This design was run with a modified .lib file in place of the original IHP SG13G2 PDK's. Gate delays, capacitances and power were changed (see the excerpt below), so these are not the results of the original IHP SG13G2. The PDK's .lef, .gds and wire RC files are unchanged.

[src/rtl/serial_deframer_pkg.sv]
// serial_deframer_pkg: line-coding constants and deframer state encoding shared by the
// serial transmitter and receiver.
package serial_deframer_pkg;

    localparam logic [7:0] COMMA_DEF      = 8'hBC;
    localparam int unsigned LOCK_COUNT_DEF = 4;

    typedef enum logic [1:0] {
        ST_UNLOCKED = 2'd0,
        ST_SYNC     = 2'd1,
        ST_LOCKED   = 2'd2
    } state_t;

endpackage

[src/rtl/serial_deframer.sv]
// serial_deframer: finds byte alignment in an MSB-first bit stream from repeated COMMA
// characters, then reports each aligned byte with a one-cycle strobe.
module serial_deframer
    import serial_deframer_pkg::*;
#(
    parameter logic [7:0]  COMMA      = COMMA_DEF,
    parameter int unsigned LOCK_COUNT = LOCK_COUNT_DEF
) (
    input  logic       clk_8f,
    input  logic       reset_L,
    input  logic       in,
    output logic [7:0] data_out,
    output logic       valid_out,
    output logic       byte_strobe,
    output logic       locked
);

    localparam logic [3:0] LOCK_N = 4'(LOCK_COUNT);

    state_t     state_q, state_d;
    logic [7:0] sr_q, sr_d;
    logic [2:0] cnt_q, cnt_d;
    logic [3:0] ccnt_q, ccnt_d;
    logic [7:0] data_q, data_d;
    logic       valid_q, valid_d;
    logic       strobe_q, strobe_d;
    logic       locked_q, locked_d;
    logic [7:0] word;
    logic       is_comma;
    logic [3:0] ccnt_inc;

    always_comb begin
        word     = {sr_q[6:0], in};
        is_comma = (word == COMMA);
        ccnt_inc = ccnt_q + 4'd1;
        sr_d     = word;
        state_d  = state_q;
        cnt_d    = cnt_q;
        ccnt_d   = ccnt_q;
        data_d   = data_q;
        valid_d  = valid_q;
        strobe_d = 1'b0;
        case (state_q)
            ST_UNLOCKED: begin
                cnt_d  = 3'd0;
                ccnt_d = is_comma ? 4'd1 : 4'd0;
                if (is_comma)
                    state_d = (LOCK_N == 4'd1) ? ST_LOCKED : ST_SYNC;
            end
            ST_SYNC: begin
                cnt_d = cnt_q + 3'd1;
                // Only commas landing exactly on the tentative boundary count toward lock.
                if (cnt_q == 3'd7) begin
                    if (is_comma) begin
                        ccnt_d  = ccnt_inc;
                        state_d = (ccnt_inc == LOCK_N) ? ST_LOCKED : ST_SYNC;
                    end else begin
                        state_d = ST_UNLOCKED;
                        ccnt_d  = 4'd0;
                        cnt_d   = 3'd0;
                    end
                end
            end
            ST_LOCKED: begin
                cnt_d = cnt_q + 3'd1;
                if (cnt_q == 3'd7) begin
                    data_d   = word;
                    valid_d  = ~is_comma;
                    strobe_d = 1'b1;
                end
            end
            default: state_d = ST_UNLOCKED;
        endcase
        locked_d = (state_d == ST_LOCKED);
    end

    always_ff @(posedge clk_8f or negedge reset_L) begin
        if (!reset_L) begin
            state_q  <= ST_UNLOCKED;
            sr_q     <= 8'h00;
            cnt_q    <= 3'd0;
            ccnt_q   <= 4'd0;
            data_q   <= 8'h00;
            valid_q  <= 1'b0;
            strobe_q <= 1'b0;
            locked_q <= 1'b0;
        end else begin
            state_q  <= state_d;
            sr_q     <= sr_d;
            cnt_q    <= cnt_d;
            ccnt_q   <= ccnt_d;
            data_q   <= data_d;
            valid_q  <= valid_d;
            strobe_q <= strobe_d;
            locked_q <= locked_d;
        end
    end

    assign data_out    = data_q;
    assign valid_out   = valid_q;
    assign byte_strobe = strobe_q;
    assign locked      = locked_q;

endmodule

[config.mk]
export PLATFORM = ihp-sg13g2
export DESIGN_NAME = serial_deframer
export DESIGN_NICKNAME = d
export VERILOG_FILES = /design/src/rtl/serial_deframer_pkg.sv /design/src/rtl/serial_deframer.sv
export SDC_FILE = /design/constraint.sdc
export NUM_CORES = 1
export LEC_CHECK = 0
export BUFFER_PORTS_ARGS = -buffer_cell sg13g2_buf_2
export CORE_UTILIZATION = 51
export DETAILED_ROUTE_END_ITERATION = 10
export LIB_FILES = /design/modified/sg13g2_stdcell_typ_1p20V_25C.lib
export PLACE_DENSITY = 0.74
export SLEW_MARGIN = 20
export SYNTH_ARGS = -nofsm -noshare
export SYNTH_HDL_FRONTEND = slang
export SYNTH_SLANG_ARGS = --single-unit
[constraint.sdc]
create_clock -name clk_8f -period 2.4 [get_ports clk_8f]
set_input_delay 0 -clock clk_8f [delete_from_list [all_inputs] [get_ports clk_8f]]
set_output_delay 0 -clock clk_8f [all_outputs]
set_load 0.02 [all_outputs]
[ihp-sg13g2_excerpts/config.mk]
# Some lines of ihp-sg13g2/config.mk
# The design's config.mk overrides what is set with ?=.
export DONT_USE_CELLS += \
sg13g2_lgcp_1 \
sg13g2_sighold \
sg13g2_slgcp_1 \
sg13g2_dfrbp_2
export MIN_ROUTING_LAYER    ?= Metal2
export MAX_ROUTING_LAYER    ?= Metal5
[ihp-sg13g2_excerpts/tech.lef]
# Some lines of ihp-sg13g2/lef/sg13g2_tech.lef
LAYER Metal2
  TYPE ROUTING ;
  DIRECTION VERTICAL ;
  PITCH 0.48 ;
  WIDTH 0.20 ;
END Metal2
LAYER Metal3
  TYPE ROUTING ;
  DIRECTION HORIZONTAL ;
  PITCH 0.42 ;
  WIDTH 0.20 ;
END Metal3
LAYER Metal4
  TYPE ROUTING ;
  DIRECTION VERTICAL ;
  PITCH 0.48 ;
  WIDTH 0.20 ;
END Metal4
LAYER Metal5
  TYPE ROUTING ;
  DIRECTION HORIZONTAL ;
  PITCH 0.42 ;
  WIDTH 0.20 ;
END Metal5
# Some lines of ihp-sg13g2/lef/sg13g2_stdcell.lef
SITE CoreSite
  CLASS CORE ;
  SIZE 0.48 BY 3.78 ;
END CoreSite
[ihp-sg13g2_excerpts/setRC.tcl]
# Some lines of ihp-sg13g2/setRC.tcl
# Resistance in kohm and capacitance in pF, per um of wire. Final timing uses extracted values instead.
set_layer_rc -layer Metal2 -resistance 2.53519E-03 -capacitance 1.69121E-04
set_layer_rc -layer Metal3 -resistance 1.54329E-03 -capacitance 1.82832E-04
set_layer_rc -layer Metal4 -resistance 6.31424E-04 -capacitance 1.66454E-04
set_layer_rc -layer Metal5 -resistance 6.84051E-04 -capacitance 8.57431E-05
set_wire_rc -signal -resistance 2.07259E-03 -capacitance 1.73072E-04
set_wire_rc -clock -resistance 2.48603E-03 -capacitance 1.44812E-04
[ihp-sg13g2_excerpts/modified/cells.lib]
/* Modified .lib (not the original IHP SG13G2 values) */
/* An excerpt, not the whole library; the values are the modified ones that the flow read. It holds,
   for a selection of cell families, the type with the most instances after synthesis of the first
   run. Some cells of the worst setup path after synthesis of the first run are included. Delay
   tables are given for some arcs of that path, cut to the rows and columns near its slews and
   loads. Of an arc's conditions, only those that set its delay on the path are kept. The other
   tables are samples, cut to their first index points. Other cells, attributes and tables are
   omitted. */
/* /design/modified/sg13g2_stdcell_typ_1p20V_25C.lib (modified) */
library (sg13g2_stdcell_typ_1p20V_25C) {
  delay_model : table_lookup;
  capacitive_load_unit (1,pf);
  leakage_power_unit : "1pW";
  time_unit : "1ns";
  voltage_unit : "1V";
  nom_voltage : 1.2;
  power_lut_template (POWER_7x7ds1) {
    variable_1 : input_transition_time;
    variable_2 : total_output_net_capacitance;
  }
  lu_table_template (TIMING_DELAY_7x7ds1) {
    variable_1 : input_net_transition;
    variable_2 : total_output_net_capacitance;
  }
  power_lut_template (passive_POWER_7x1ds1) {
    variable_1 : input_transition_time;
  }
  cell (sg13g2_a21oi_1) {
    area : 9.072;
    cell_leakage_power : 139.662;
    pin (Y) {
      direction : "output";
      function : "!((A1*A2)+B1)";
      max_capacitance : 0.3;
      timing () {
        related_pin : "A1";
        timing_sense : negative_unate;
        timing_type : combinational;
        cell_rise (TIMING_DELAY_7x7ds1) {
          index_1 ("0.0186, 0.0966");
          index_2 ("0.001, 0.0234, 0.039");
          values ( \
            "0.0656743, 0.250184, 0.37623", \
            "0.101707, 0.295627, 0.422267" \
          );
        }
      }
    }
    pin (A1) {
      direction : "input";
      capacitance : 0.0029235;
    }
    pin (A2) {
      direction : "input";
      capacitance : 0.00295801;
    }
    pin (B1) {
      direction : "input";
      capacitance : 0.00279194;
    }
  }
  cell (sg13g2_and2_1) {
    area : 9.072;
    cell_leakage_power : 253.202;
    pin (X) {
      direction : "output";
      function : "(A*B)";
      max_capacitance : 0.3;
      timing () {
        related_pin : "A";
        timing_sense : positive_unate;
        timing_type : combinational;
        cell_rise (TIMING_DELAY_7x7ds1) {
          index_1 ("0.0186, 0.0966, 0.174");
          index_2 ("0.001, 0.0234, 0.039");
          values ( \
            "0.119335, 0.243148, 0.321813", \
            "0.177277, 0.302841, 0.38137", \
            "0.2153, 0.342351, 0.421286" \
          );
        }
      }
    }
    pin (A) {
      direction : "input";
      capacitance : 0.00213575;
    }
    pin (B) {
      direction : "input";
      capacitance : 0.00213034;
    }
  }
  cell (sg13g2_buf_2) {
    area : 9.072;
    cell_leakage_power : 194.253;
    pin (X) {
      direction : "output";
      function : "A";
      max_capacitance : 0.6;
      timing () {
        related_pin : "A";
        timing_sense : positive_unate;
        timing_type : combinational;
        cell_fall (TIMING_DELAY_7x7ds1) {
          index_1 ("0.0186, 0.0966");
          index_2 ("0.001, 0.0468, 0.078");
          values ( \
            "0.0641001, 0.128696, 0.165591", \
            "0.102195, 0.168156, 0.205141" \
          );
        }
      }
    }
    pin (A) {
      direction : "input";
      capacitance : 0.00306453;
    }
  }
  cell (sg13g2_dfrbpq_1) {
    area : 48.9888;
    cell_leakage_power : 597.304;
    pin (Q) {
      direction : "output";
      function : "IQ";
      max_capacitance : 0.3;
      timing () {
        related_pin : "CLK";
        timing_sense : non_unate;
        timing_type : rising_edge;
        cell_rise (TIMING_DELAY_7x7ds1) {
          index_1 ("0.0186, 0.0966, 0.174");
          index_2 ("0.001, 0.0234, 0.039");
          values ( \
            "0.276672, 0.392154, 0.468823", \
            "0.343173, 0.459673, 0.536547", \
            "0.388607, 0.504892, 0.581748" \
          );
        }
      }
    }
    pin (CLK) {
      direction : "input";
      capacitance : 0.00293586;
      internal_power () {
        rise_power (passive_POWER_7x1ds1) {
          index_1 ("0.0186, 0.0966, 0.174");
          values ( \
            "0.0100526, 0.00970106, 0.00972508" \
          );
        }
      }
    }
    pin (D) {
      direction : "input";
      capacitance : 0.0015048;
    }
    pin (RESET_B) {
      direction : "input";
      capacitance : 0.00539186;
    }
    ff (IQ,IQN) {
      clear : "RESET_B'";
      clocked_on : "CLK";
      next_state : "D";
    }
  }
  cell (sg13g2_inv_1) {
    area : 5.4432;
    cell_leakage_power : 80.6441;
    pin (Y) {
      direction : "output";
      function : "!(A)";
      max_capacitance : 0.3;
      timing () {
        related_pin : "A";
        timing_sense : negative_unate;
        timing_type : combinational;
        cell_rise (TIMING_DELAY_7x7ds1) {
          index_1 ("0.0186, 0.0966, 0.174");
          index_2 ("0.001, 0.0234");
          values ( \
            "0.0283793, 0.117158", \
            "0.0549701, 0.175783", \
            "0.0682538, 0.222221" \
          );
        }
      }
    }
    pin (A) {
      direction : "input";
      capacitance : 0.00252336;
    }
  }
  cell (sg13g2_mux2_1) {
    area : 18.144;
    cell_leakage_power : 394.142;
    pin (X) {
      direction : "output";
      function : "(!S*A0)+(S*A1)";
      max_capacitance : 0.3;
      internal_power () {
        related_pin : "S";
        rise_power (POWER_7x7ds1) {
          index_1 ("0.0186, 0.0966");
          index_2 ("0.001, 0.0234, 0.039");
          values ( \
            "0.0121629, 0.0126729, 0.0127097", \
            "0.0120405, 0.0125246, 0.0126029" \
          );
        }
      }
    }
    pin (A0) {
      direction : "input";
      capacitance : 0.0035313;
    }
    pin (A1) {
      direction : "input";
      capacitance : 0.00366345;
    }
    pin (S) {
      direction : "input";
      capacitance : 0.00641389;
    }
  }
  cell (sg13g2_mux2_2) {
    area : 19.9584;
    pin (X) {
      direction : "output";
      function : "(!S*A0)+(S*A1)";
      max_capacitance : 0.6;
      timing () {
        related_pin : "S";
        timing_sense : negative_unate;
        timing_type : combinational;
        when : "(A0 * !A1)";
        cell_fall (TIMING_DELAY_7x7ds1) {
          index_1 ("0.0186, 0.0966, 0.174");
          index_2 ("0.001, 0.0468");
          values ( \
            "0.276731, 0.412698", \
            "0.334438, 0.470842", \
            "0.3713, 0.507367" \
          );
        }
      }
    }
    pin (A0) {
      direction : "input";
      capacitance : 0.00352054;
    }
    pin (A1) {
      direction : "input";
      capacitance : 0.00365159;
    }
    pin (S) {
      direction : "input";
      capacitance : 0.00640357;
    }
  }
  cell (sg13g2_nand2_1) {
    area : 7.2576;
    cell_leakage_power : 96.6823;
    pin (Y) {
      direction : "output";
      function : "!(A*B)";
      max_capacitance : 0.3;
    }
    pin (A) {
      direction : "input";
      capacitance : 0.00288593;
    }
    pin (B) {
      direction : "input";
      capacitance : 0.00297812;
    }
  }
  cell (sg13g2_nand3_1) {
    area : 9.072;
    pin (Y) {
      direction : "output";
      function : "!(A*B*C)";
      max_capacitance : 0.3;
      timing () {
        related_pin : "C";
        timing_sense : negative_unate;
        timing_type : combinational;
        cell_fall (TIMING_DELAY_7x7ds1) {
          index_1 ("0.0966, 0.174, 0.3294");
          index_2 ("0.001, 0.0234");
          values ( \
            "0.104445, 0.281941", \
            "0.12586, 0.315231", \
            "0.155294, 0.372241" \
          );
        }
      }
    }
    pin (A) {
      direction : "input";
      capacitance : 0.00287977;
    }
    pin (B) {
      direction : "input";
      capacitance : 0.00300949;
    }
    pin (C) {
      direction : "input";
      capacitance : 0.00297917;
    }
  }
  cell (sg13g2_nor2_1) {
    area : 7.2576;
    cell_leakage_power : 97.0205;
    pin (Y) {
      direction : "output";
      function : "!(A+B)";
      max_capacitance : 0.3;
    }
    pin (A) {
      direction : "input";
      capacitance : 0.00343597;
    }
    pin (B) {
      direction : "input";
      capacitance : 0.00329854;
    }
  }
  cell (sg13g2_nor2_2) {
    area : 10.8864;
    pin (Y) {
      direction : "output";
      function : "!(A+B)";
      max_capacitance : 0.3;
      timing () {
        related_pin : "A";
        timing_sense : negative_unate;
        timing_type : combinational;
        cell_rise (TIMING_DELAY_7x7ds1) {
          index_1 ("0.0186, 0.0966, 0.174");
          index_2 ("0.001, 0.0234");
          values ( \
            "0.0559403, 0.150808", \
            "0.0890739, 0.194395", \
            "0.105918, 0.228237" \
          );
        }
      }
    }
    pin (A) {
      direction : "input";
      capacitance : 0.00655775;
    }
    pin (B) {
      direction : "input";
      capacitance : 0.00633288;
    }
  }
  cell (sg13g2_o21ai_1) {
    area : 9.072;
    cell_leakage_power : 149.435;
    pin (Y) {
      direction : "output";
      function : "!((A1+A2)*B1)";
      max_capacitance : 0.3;
      timing () {
        related_pin : "A1";
        timing_sense : negative_unate;
        timing_type : combinational;
        cell_rise (TIMING_DELAY_7x7ds1) {
          index_1 ("0.0186, 0.0966, 0.174");
          index_2 ("0.001, 0.0234, 0.039");
          values ( \
            "0.0962518, 0.322023, 0.476617", \
            "0.137302, 0.368686, 0.523688", \
            "0.163993, 0.408622, 0.564191" \
          );
        }
      }
      internal_power () {
        related_pin : "B1";
        rise_power (POWER_7x7ds1) {
          index_1 ("0.0186, 0.0966");
          index_2 ("0.001, 0.0234");
          values ( \
            "0.00257195, 0.00335189", \
            "0.00233903, 0.00299344" \
          );
        }
      }
    }
    pin (A1) {
      direction : "input";
      capacitance : 0.00293325;
    }
    pin (A2) {
      direction : "input";
      capacitance : 0.00290632;
    }
    pin (B1) {
      direction : "input";
      capacitance : 0.00279238;
    }
  }
  cell (sg13g2_or2_1) {
    area : 9.072;
    cell_leakage_power : 188.428;
    pin (X) {
      direction : "output";
      function : "(A+B)";
      max_capacitance : 0.3;
      timing () {
        related_pin : "A";
        timing_sense : positive_unate;
        timing_type : combinational;
        cell_rise (TIMING_DELAY_7x7ds1) {
          index_1 ("0.0186, 0.0966, 0.174");
          index_2 ("0.001, 0.0234, 0.039");
          values ( \
            "0.0620034, 0.134575, 0.182351", \
            "0.102883, 0.176031, 0.223865", \
            "0.129247, 0.20335, 0.25114" \
          );
        }
      }
    }
    pin (A) {
      direction : "input";
      capacitance : 0.00232062;
    }
    pin (B) {
      direction : "input";
      capacitance : 0.00215929;
    }
  }
}
# results with the modified .lib
The excerpt's cells in the synthesized netlist of the first run
Cells by type: dfrbpq_1 (number 26, area of all instances 1273.7 sq um); mux2_1 (number 7, area of all instances 127.0 sq um); nand2_1 (number 7, area of all instances 50.8 sq um); o21ai_1 (number 6, area of all instances 54.4 sq um); a21oi_1 (number 5, area of all instances 45.4 sq um); nand3_1 (number 5, area of all instances 45.4 sq um); nor2_1 (number 5, area of all instances 36.3 sq um); buf_2 (number 3, area of all instances 27.2 sq um); and2_1 (number 2, area of all instances 18.1 sq um); or2_1 (number 2, area of all instances 18.1 sq um); inv_1 (number 2, area of all instances 10.9 sq um); mux2_2 (number 1, area of all instances 20.0 sq um); nor2_2 (number 1, area of all instances 10.9 sq um); types not in the excerpt (12) (number 22, area of all instances 235.8 sq um); all cells (number 94, area of all instances 1974.0 sq um).

Cell delays on the worst setup path before layout of the first run
Ideal clock, no wire load.

Path type: register to register. Launch clock arrival: 0.0000 ns.

Arc by arc: dfrbpq_1 (pins CLK -> Q, edge in and out rise -> rise, slew at the input 0.0000 ns, load capacitance 0.0145 pF, cell delay 0.3303 ns); nand3_1 (pins C -> Y, edge in and out rise -> fall, slew at the input 0.1221 ns, load capacitance 0.0030 pF, cell delay 0.1278 ns); buf_2 (pins A -> X, edge in and out fall -> fall, slew at the input 0.0731 ns, load capacitance 0.0263 pF, cell delay 0.1269 ns); nor2_2 (pins A -> Y, edge in and out fall -> rise, slew at the input 0.0561 ns, load capacitance 0.0110 pF, cell delay 0.1164 ns); buf_4 (pins A -> X, edge in and out rise -> rise, slew at the input 0.1098 ns, load capacitance 0.0532 pF, cell delay 0.1692 ns); mux2_2 (pins S -> X, edge in and out rise -> fall, slew at the input 0.0745 ns, load capacitance 0.0015 pF, cell delay 0.3196 ns).

Arrival: 1.1903 ns. Required time: 2.1631 ns. Path slack: 0.9728 ns.

# results with the modified .lib
==> summary.txt, run 1 <==
STA
  • Setup TNS: 0 ns
  • Max-fanout violation count: 0
  • Final Skew: 0.006022 ns
  • Slew margin rel.: 84.69%
  • Final slew viol count: 0
  • Final min period: 1.746 ns
  • Min Hold Slack: 0.1161 ns
  • Final hold vios: 0
  • Worst-margin pin slew: 0.3839 ns
  • RSZ-0062 raised after global routing: no
  • Final worst path period share: 72.75%
  • Max frequency: about 570 MHz
  • Final Setup Violations: 0

Detailed routing
  • Initial DRC count: 58
  • Metal2 wire length: approximately 1500 µm
  • Vias per inst: around 6.4
  • DRT Wirelength: 2824 µm
  • Wire per inst: 23.93 µm
  • DRC viols: 0
  • Metal4 WL: 53 µm
  • DRT Pass-1 Iters: 4
  • WL Metal3: 1222 µm
  • Vias: 753
  • Final ANT Viol Nets: 0

Pwr
  • Pleak: 127.4 nW
  • Cell-internal power: 0.0005857 W
  • Design Power: between 0.0006 and 0.0007 W
  • Power per Cell Area: 316.3 nW/µm²
  • Sw frac: between 15 and 20%
  • Register share of total power: 75.9%
  • Clock power frac: 20.6%
  • Comb pwr share: 3.5%
  • Net Switching: 0.0001040 W
  • Peak supply drop: 2776 µV

Critical path
  • WS Path Type: register to register
  • Critical Path Start Type: register
  • Crit path capture type: register
  • CP max FO: 8
  • Arrival @ worst endpoint: 1.74 ns
  • Req. time, crit path: roughly 2.4 ns
  • FF-to-FF Start: cnt_q[0]$_DFFE_PN0P_
  • CP startpoint: cnt_q[0]$_DFFE_PN0P_

Placed design
  • GP Congestion: 0.4611
  • Sum of net half-perimeters after detailed placement: 2087 µm
  • Buffers on Ports: 13
  • Placed cells: 110

GRT
  • Vias in the first global route: 761
  • Initial antenna violation count: 0
  • Pin count of the biggest net entering global routing: 9
  • GR Util All Layers: 4.585%
  • First-pass GRT wire length: 4708 µm
  • GRT Residual Overflow: 0

Logic synthesis
  • Library cells used by synthesis: 25
  • Syn_area_per_cell: 21.00 µm²
  • Sequential share of the synthesized area: 64.53%
  • Syn Std Cell Area: about 2000 µm²
  • Synth warnings: 1
  • Post-synthesis cell count: 94
  • Syn nets: 97
  • Register bit total from synthesis: 26

Run status
  • Status: finished clean

Clock network
  • Reg clk slew, reported paths: 0.08 ns
  • Post-CTS Hold Fix Bufs: 1
  • CTS sink cnt: 26
  • Post-CTS sizing: 0
  • Root Buffer: buf_2
  • Clock Tree Buf Depth: 2
  • Worst skew pair latency: approximately 0.21 ns
  • # H-tree levels: 2
  • CTS tree: built
  • Cts bufs inserted: 5
  • Post-CTS setup buffer count: 0

Floorplanning
  • Num rows: 16
  • Overall die height: 97.22 µm
  • Die width: 97.22 µm
  • Starting density of the core: 52.71%
  • Core area: roughly 3700 µm²
  • IO Pins: 14
  • # Taps: 0
  • Die area: 9451 µm²

Worst hold path
  • HP Class: primary input to asynchronous set/reset pin

Cells and area
  • Final net count: about 120
  • Share of cells above drive strength 1: 20.34%
  • Ant diodes: 0
  • Syn-to-layout area delta: 10.48%
  • Non-filler instance count after layout: 118
  • Layout fillers: 191

Run
  • Max Cap Viol: 0
[routing by layer]
layer / track usage [%] / part of all wire (%) / up-vias
Metal4: 0.1588 / 1.9 / 0
Metal5: 0 / 0 / -
Metal2: 11.70 / 55 / 350
Metal1: - / - / 393
Metal3: 7.107 / 43 / 10
[worst paths after layout]
check,endpoint,slack [ns],cells past startpoint
max in group asynchronous,data_out[7]$_DFFE_PN0P_,1.63,3
worst min register to register,sr_q[4]$_DFF_PN0_,0.43,0
worst max register to register,data_out[7]$_DFFE_PN0P_,0.65,4
worst min-delay path,sr_q[1]$_DFF_PN0_,0.12,1
worst max-delay path,data_out[7]$_DFFE_PN0P_,0.65,4
min in group clk_8f,sr_q[0]$_DFF_PN0_,0.31,2
[cells in the mapped netlist, drive strengths merged]
cell type / number / share of area [%]
a21o: 1 / 0.64
a21oi: 5 / 2.3
a22oi: 3 / 1.6
and2: 2 / 0.92
buf: 4 / 2.1
dfrbpq: 26 / 65
inv: 2 / 0.55
mux2: 8 / 7.4
nand2: 8 / 3.1
nand2b: 5 / 2.3
nand3: 5 / 2.3
nand3b: 1 / 0.64
nand4: 2 / 1.1
nor2: 6 / 2.4
nor2b: 2 / 0.92
nor3: 4 / 2.2
nor4: 1 / 0.55
o21ai: 6 / 2.8
or2: 2 / 0.92
or3: 1 / 0.64
[kinds of logic (layout without fill, tap and decap cells)]
| logic type | count (synthesis) | after routing | synth area share (%) |
|---|---|---|---|
| AO/OA/AOI/OAI | 15 | 15 | 7.348 |
| buffers and inverters | 6 | 30 | 2.666 |
| flip-flops | 26 | 26 | 64.53 |
| multiplexers | 8 | 8 | 7.445 |
| AND/OR/NAND/NOR | 39 | 39 | 18.02 |
[cell type report]
class / count / area [µm²] / area share, %
inverter: 2 / 10.89 / 0.4992
timing repair buffer: 21 / 185.1 / 8.486
multi-input combinational: 62 / 647.7 / 29.70
clock buffer: 7 / 63.50 / 2.912
sequential: 26 / 1274 / 58.40
[registers in the layout, summed over array words and instances, names as in the netlist]
name / cells
sr_q: 7
valid_out: 1
state_q: 1
ccnt_q: 4
locked: 1
byte_strobe: 1
cnt_q: 3
data_out: 8
[power by group through the flow]
stage	Sequential [W]	Combinational (W)	Clock [W]
final	0.000524	0.0000242	0.000142
after detailed placement	0.000534	0.0000236	0
after global routing	0.000523	0.0000264	0.000164
after global placement	0.000533	0.0000235	0
after floorplan	0.000536	0.00000611	0
after CTS	0.000523	0.0000249	0.000146
[critical path, cell delays in order, from the launching register on]
cell and delay, ns:
dfrbpq_1 0.42, nand3_1 0.21, nor2_2 0.21, buf_1 0.28, mux2_2 0.41
[stage by stage]
step           instance area, µm²  utilization, %  worst slack (ns)
2_1_floorplan                1974               -            0.9728
3_5_place_dp                 2101           56.10            0.7114
3_3_place_gp                 2101           56.10            0.7534
5_1_grt                      2181           58.24            0.5296
6_report                     2181           58.24            0.6541
4_1_cts                      2181           58.24            0.6416
[placed cells by master, fill, tap and decap left out]
cell type	netlist	routed
nand3b_1	1	1
nand2_1	7	7
nand4_1	2	2
a22oi_1	3	3
nor4_1	1	1
nand3_1	5	5
or3_1	1	1
mux2_2	1	1
nor2_1	5	5
dlygate4sd3_1	0	1
buf_2	3	20
and2_1	2	2
nor2b_1	2	2
or2_1	2	2
nand2b_1	5	5
a21o_1	1	1
mux2_1	7	7
nor3_1	3	3
nand2_2	1	1
buf_1	0	7
nor2_2	1	1
dfrbpq_1	26	26
nor3_2	1	1
inv_1	2	2
o21ai_1	6	6
a21oi_1	5	5
Power figures use the tool's default switching activity.
==> inputs of run 2 (changes only) <==
--- a/config.mk
+++ b/config.mk
@@ -6,10 +6,10 @@
 export NUM_CORES = 1
 export LEC_CHECK = 0
 export BUFFER_PORTS_ARGS = -buffer_cell sg13g2_buf_2
-export CORE_UTILIZATION = 51
+export CORE_UTILIZATION = 50
 export DETAILED_ROUTE_END_ITERATION = 10
 export LIB_FILES = /design/modified/sg13g2_stdcell_typ_1p20V_25C.lib
-export PLACE_DENSITY = 0.74
+export PLACE_DENSITY = 0.76
 export SLEW_MARGIN = 20
 export SYNTH_ARGS = -nofsm -noshare
 export SYNTH_HDL_FRONTEND = slang
==> constraint.sdc (replaced) <==
create_clock -name clk_8f -period 1.6 [get_ports clk_8f]
set_input_delay 0 -clock clk_8f [delete_from_list [all_inputs] [get_ports clk_8f]]
set_output_delay 0 -clock clk_8f [all_outputs]
set_load 0.02 [all_outputs]
# results with the modified .lib
==> summary.txt, run 2 (same netlist as run 1, synthesis figures left out) <==
STA
  • Final min period: 1.516 ns
  • Final slew viol count: 0
  • Final worst path period share: 94.73%
  • Max frequency: approximately 660 MHz
  • Final hold vios: 0
  • Min Hold Slack: ~0.085 ns
  • Worst-margin pin slew: 0.2315 ns
  • Max-fanout violation count: 0
  • Final Setup Violations: 0
  • Final Skew: between 0.003 and 0.004 ns
  • Setup TNS: 0 ns
  • Slew margin rel.: 90.77%

Critical path
  • CP max FO: 6
  • WS Path Type: register to register
  • Req. time, crit path: 1.56 ns
  • Arrival @ worst endpoint: about 1.5 ns
  • Crit path capture type: register
  • CP cell instances: nand3_1 > nor3_1 > a22oi_1 > o21ai_1
  • Crit path largest cell delay: between 0.4 and 0.5 ns
  • Crit path max-delay cell type: dfrbpq_1
  • Critical Path Start Type: register

Pwr
  • Power per Cell Area: 457.6 nW/µm²
  • Design Power: 0.001041 W
  • Clock power frac: 21.0%
  • Net Switching: ~0.00016 W
  • Peak supply drop: 1780 µV
  • Register share of total power: 75.4%
  • Cell-internal power: 0.0008789 W
  • Comb pwr share: 3.5%
  • Sw frac: between 10% and 20%
  • Pleak: 124.2 nW

Cells and area
  • Share of cells above drive strength 1: a little over a fifth
  • Most common cell after layout, fill and taps aside: dfrbpq_1
  • Syn-to-layout area delta: 15.26%
  • Non-filler instance count after layout: 129
  • Final instance area: 2275 µm²
  • Leading cell types in the layout, fill and taps excluded: dfrbpq_1, buf_2, buf_1
  • Final net count: 132
  • Max reg flops: 8
  • Ant diodes: 0

GRT
  • First-pass GRT wire length: between 4000 and 5000 µm
  • Pin count of the biggest net entering global routing: 9
  • Vias in the first global route: 836
  • GRT Residual Overflow: 0
  • GR Util All Layers: 4.698%
  • Initial antenna violation count: 0

Clock network
  • Root Buffer: buf_2
  • Reg clk slew, reported paths: 0.08 ns
  • CTS sink cnt: 26
  • # H-tree levels: 2
  • Cts bufs inserted: 5
  • Worst skew pair latency: between 0.2 and 0.25 ns
  • CTS tree: built
  • Clock Tree Buf Depth: 2

Detailed routing
  • Vias per inst: 6.163
  • Vias: between 700 and 800
  • DRC viols: 0
  • Metal2 wire length: 1616 µm
  • Wire per inst: 23.19 µm
  • Final ANT Viol Nets: 0
  • WL Metal3: 1303 µm
  • DRT Wirelength: 2992 µm
  • Metal4 WL: 72 µm
  • Initial DRC count: 55
  • DRT Pass-1 Iters: 4

Floorplanning
  • Overall die height: 97.84 µm
  • Core area: 3774 µm²
  • Die area: about 9600 µm²
  • Starting density of the core: 52.31%
  • Num rows: 16
  • Die width: 97.84 µm
  • # Taps: 0
  • IO Pins: 14

Worst hold path
  • HP Class: primary input to asynchronous set/reset pin

Run status
  • Status: finished clean

Placed design
  • Placed cells: 116
  • Buffers on Ports: 13
  • GP Congestion: 0.4699
  • Sum of net half-perimeters after detailed placement: 2226 µm
  • Post-Place Cell Area: 2146 µm²

Run
  • Max Cap Viol: 0
run 2: cell count changes in the layout (fill, tap and decap cells not counted):
cell | previous run | this run
buf_1 | 7 | 15
buf_2 | 20 | 22
buf_4 | 0 | 1
nor2_1 | 5 | 4
nor2_2 | 1 | 2
run 2: layout make-up:
| cell class | instances | area [µm²] |
|---|---|---|
| fillers | 185 | 1499 |
| clock buffers | 7 | 63.50 |
| multi-input cells | 62 | 651.4 |
| inverters | 2 | 10.89 |
| repair buffers | 32 | 275.8 |
| flip-flops and latches | 26 | 1274 |
run 2: stage by stage:
step	worst slack, ns	util [%]
6_report	0.08429	60.29
3_5_place_dp	0.06037	56.88
5_1_grt	-0.05178	60.29
3_3_place_gp	0.06269	56.88
4_1_cts	0.007799	58.99
2_1_floorplan	0.1728	-
run 2: worst paths after layout:
kind,startpoint,endpoint,slack [ns],cells past startpoint
worst max-delay path,ccnt_q[1]$_DFFE_PN0P_,ccnt_q[3]$_DFFE_PN0P_,0.08,4
min in group clk_8f,in,sr_q[0]$_DFF_PN0_,0.30,2
worst min register to register,sr_q[5]$_DFF_PN0_,sr_q[6]$_DFF_PN0_,0.44,0
max in group asynchronous,reset_L,data_out[2]$_DFFE_PN0P_,1.16,2
worst min-delay path,reset_L,data_out[6]$_DFFE_PN0P_,0.08,1
worst max register to register,ccnt_q[1]$_DFFE_PN0P_,ccnt_q[3]$_DFFE_PN0P_,0.08,4
run 2: metal layers:
metal,vias to the layer above,part of all wire [%],global-route usage [%]
Metal1,418,-,-
Metal2,356,54,11.58
Metal3,21,44,7.695
Metal4,0,2.4,0
Metal5,-,0,0
run 2: power by group through the flow:
stage	Sequential, W	Clock, W	Combinational, W
after detailed placement	0.000800	0	0.0000358
after floorplan	0.000804	0	0.00000916
after CTS	0.000785	0.000223	0.0000374
after global placement	0.000800	0	0.0000354
final	0.000785	0.000219	0.0000369
after global routing	0.000785	0.000245	0.0000403
run 2: repair_timing:
| item | 4_1_cts | 5_1_grt |
|---|---|---|
| gates resized for setup | 0 | 1 |
| endpoints found under the hold margin | 1 | 0 |
| setup buffers | 0 | 5 |
| hold buffers | 1 | 0 |
| endpoints found under the setup margin | 0 | 15 |
run 2: worst max-delay path, delay by kind of cell, from the launching register on:
family          cells  cell delay [ns]
flops               1             0.47
compound gates      2             0.32
simple gates        2             0.47
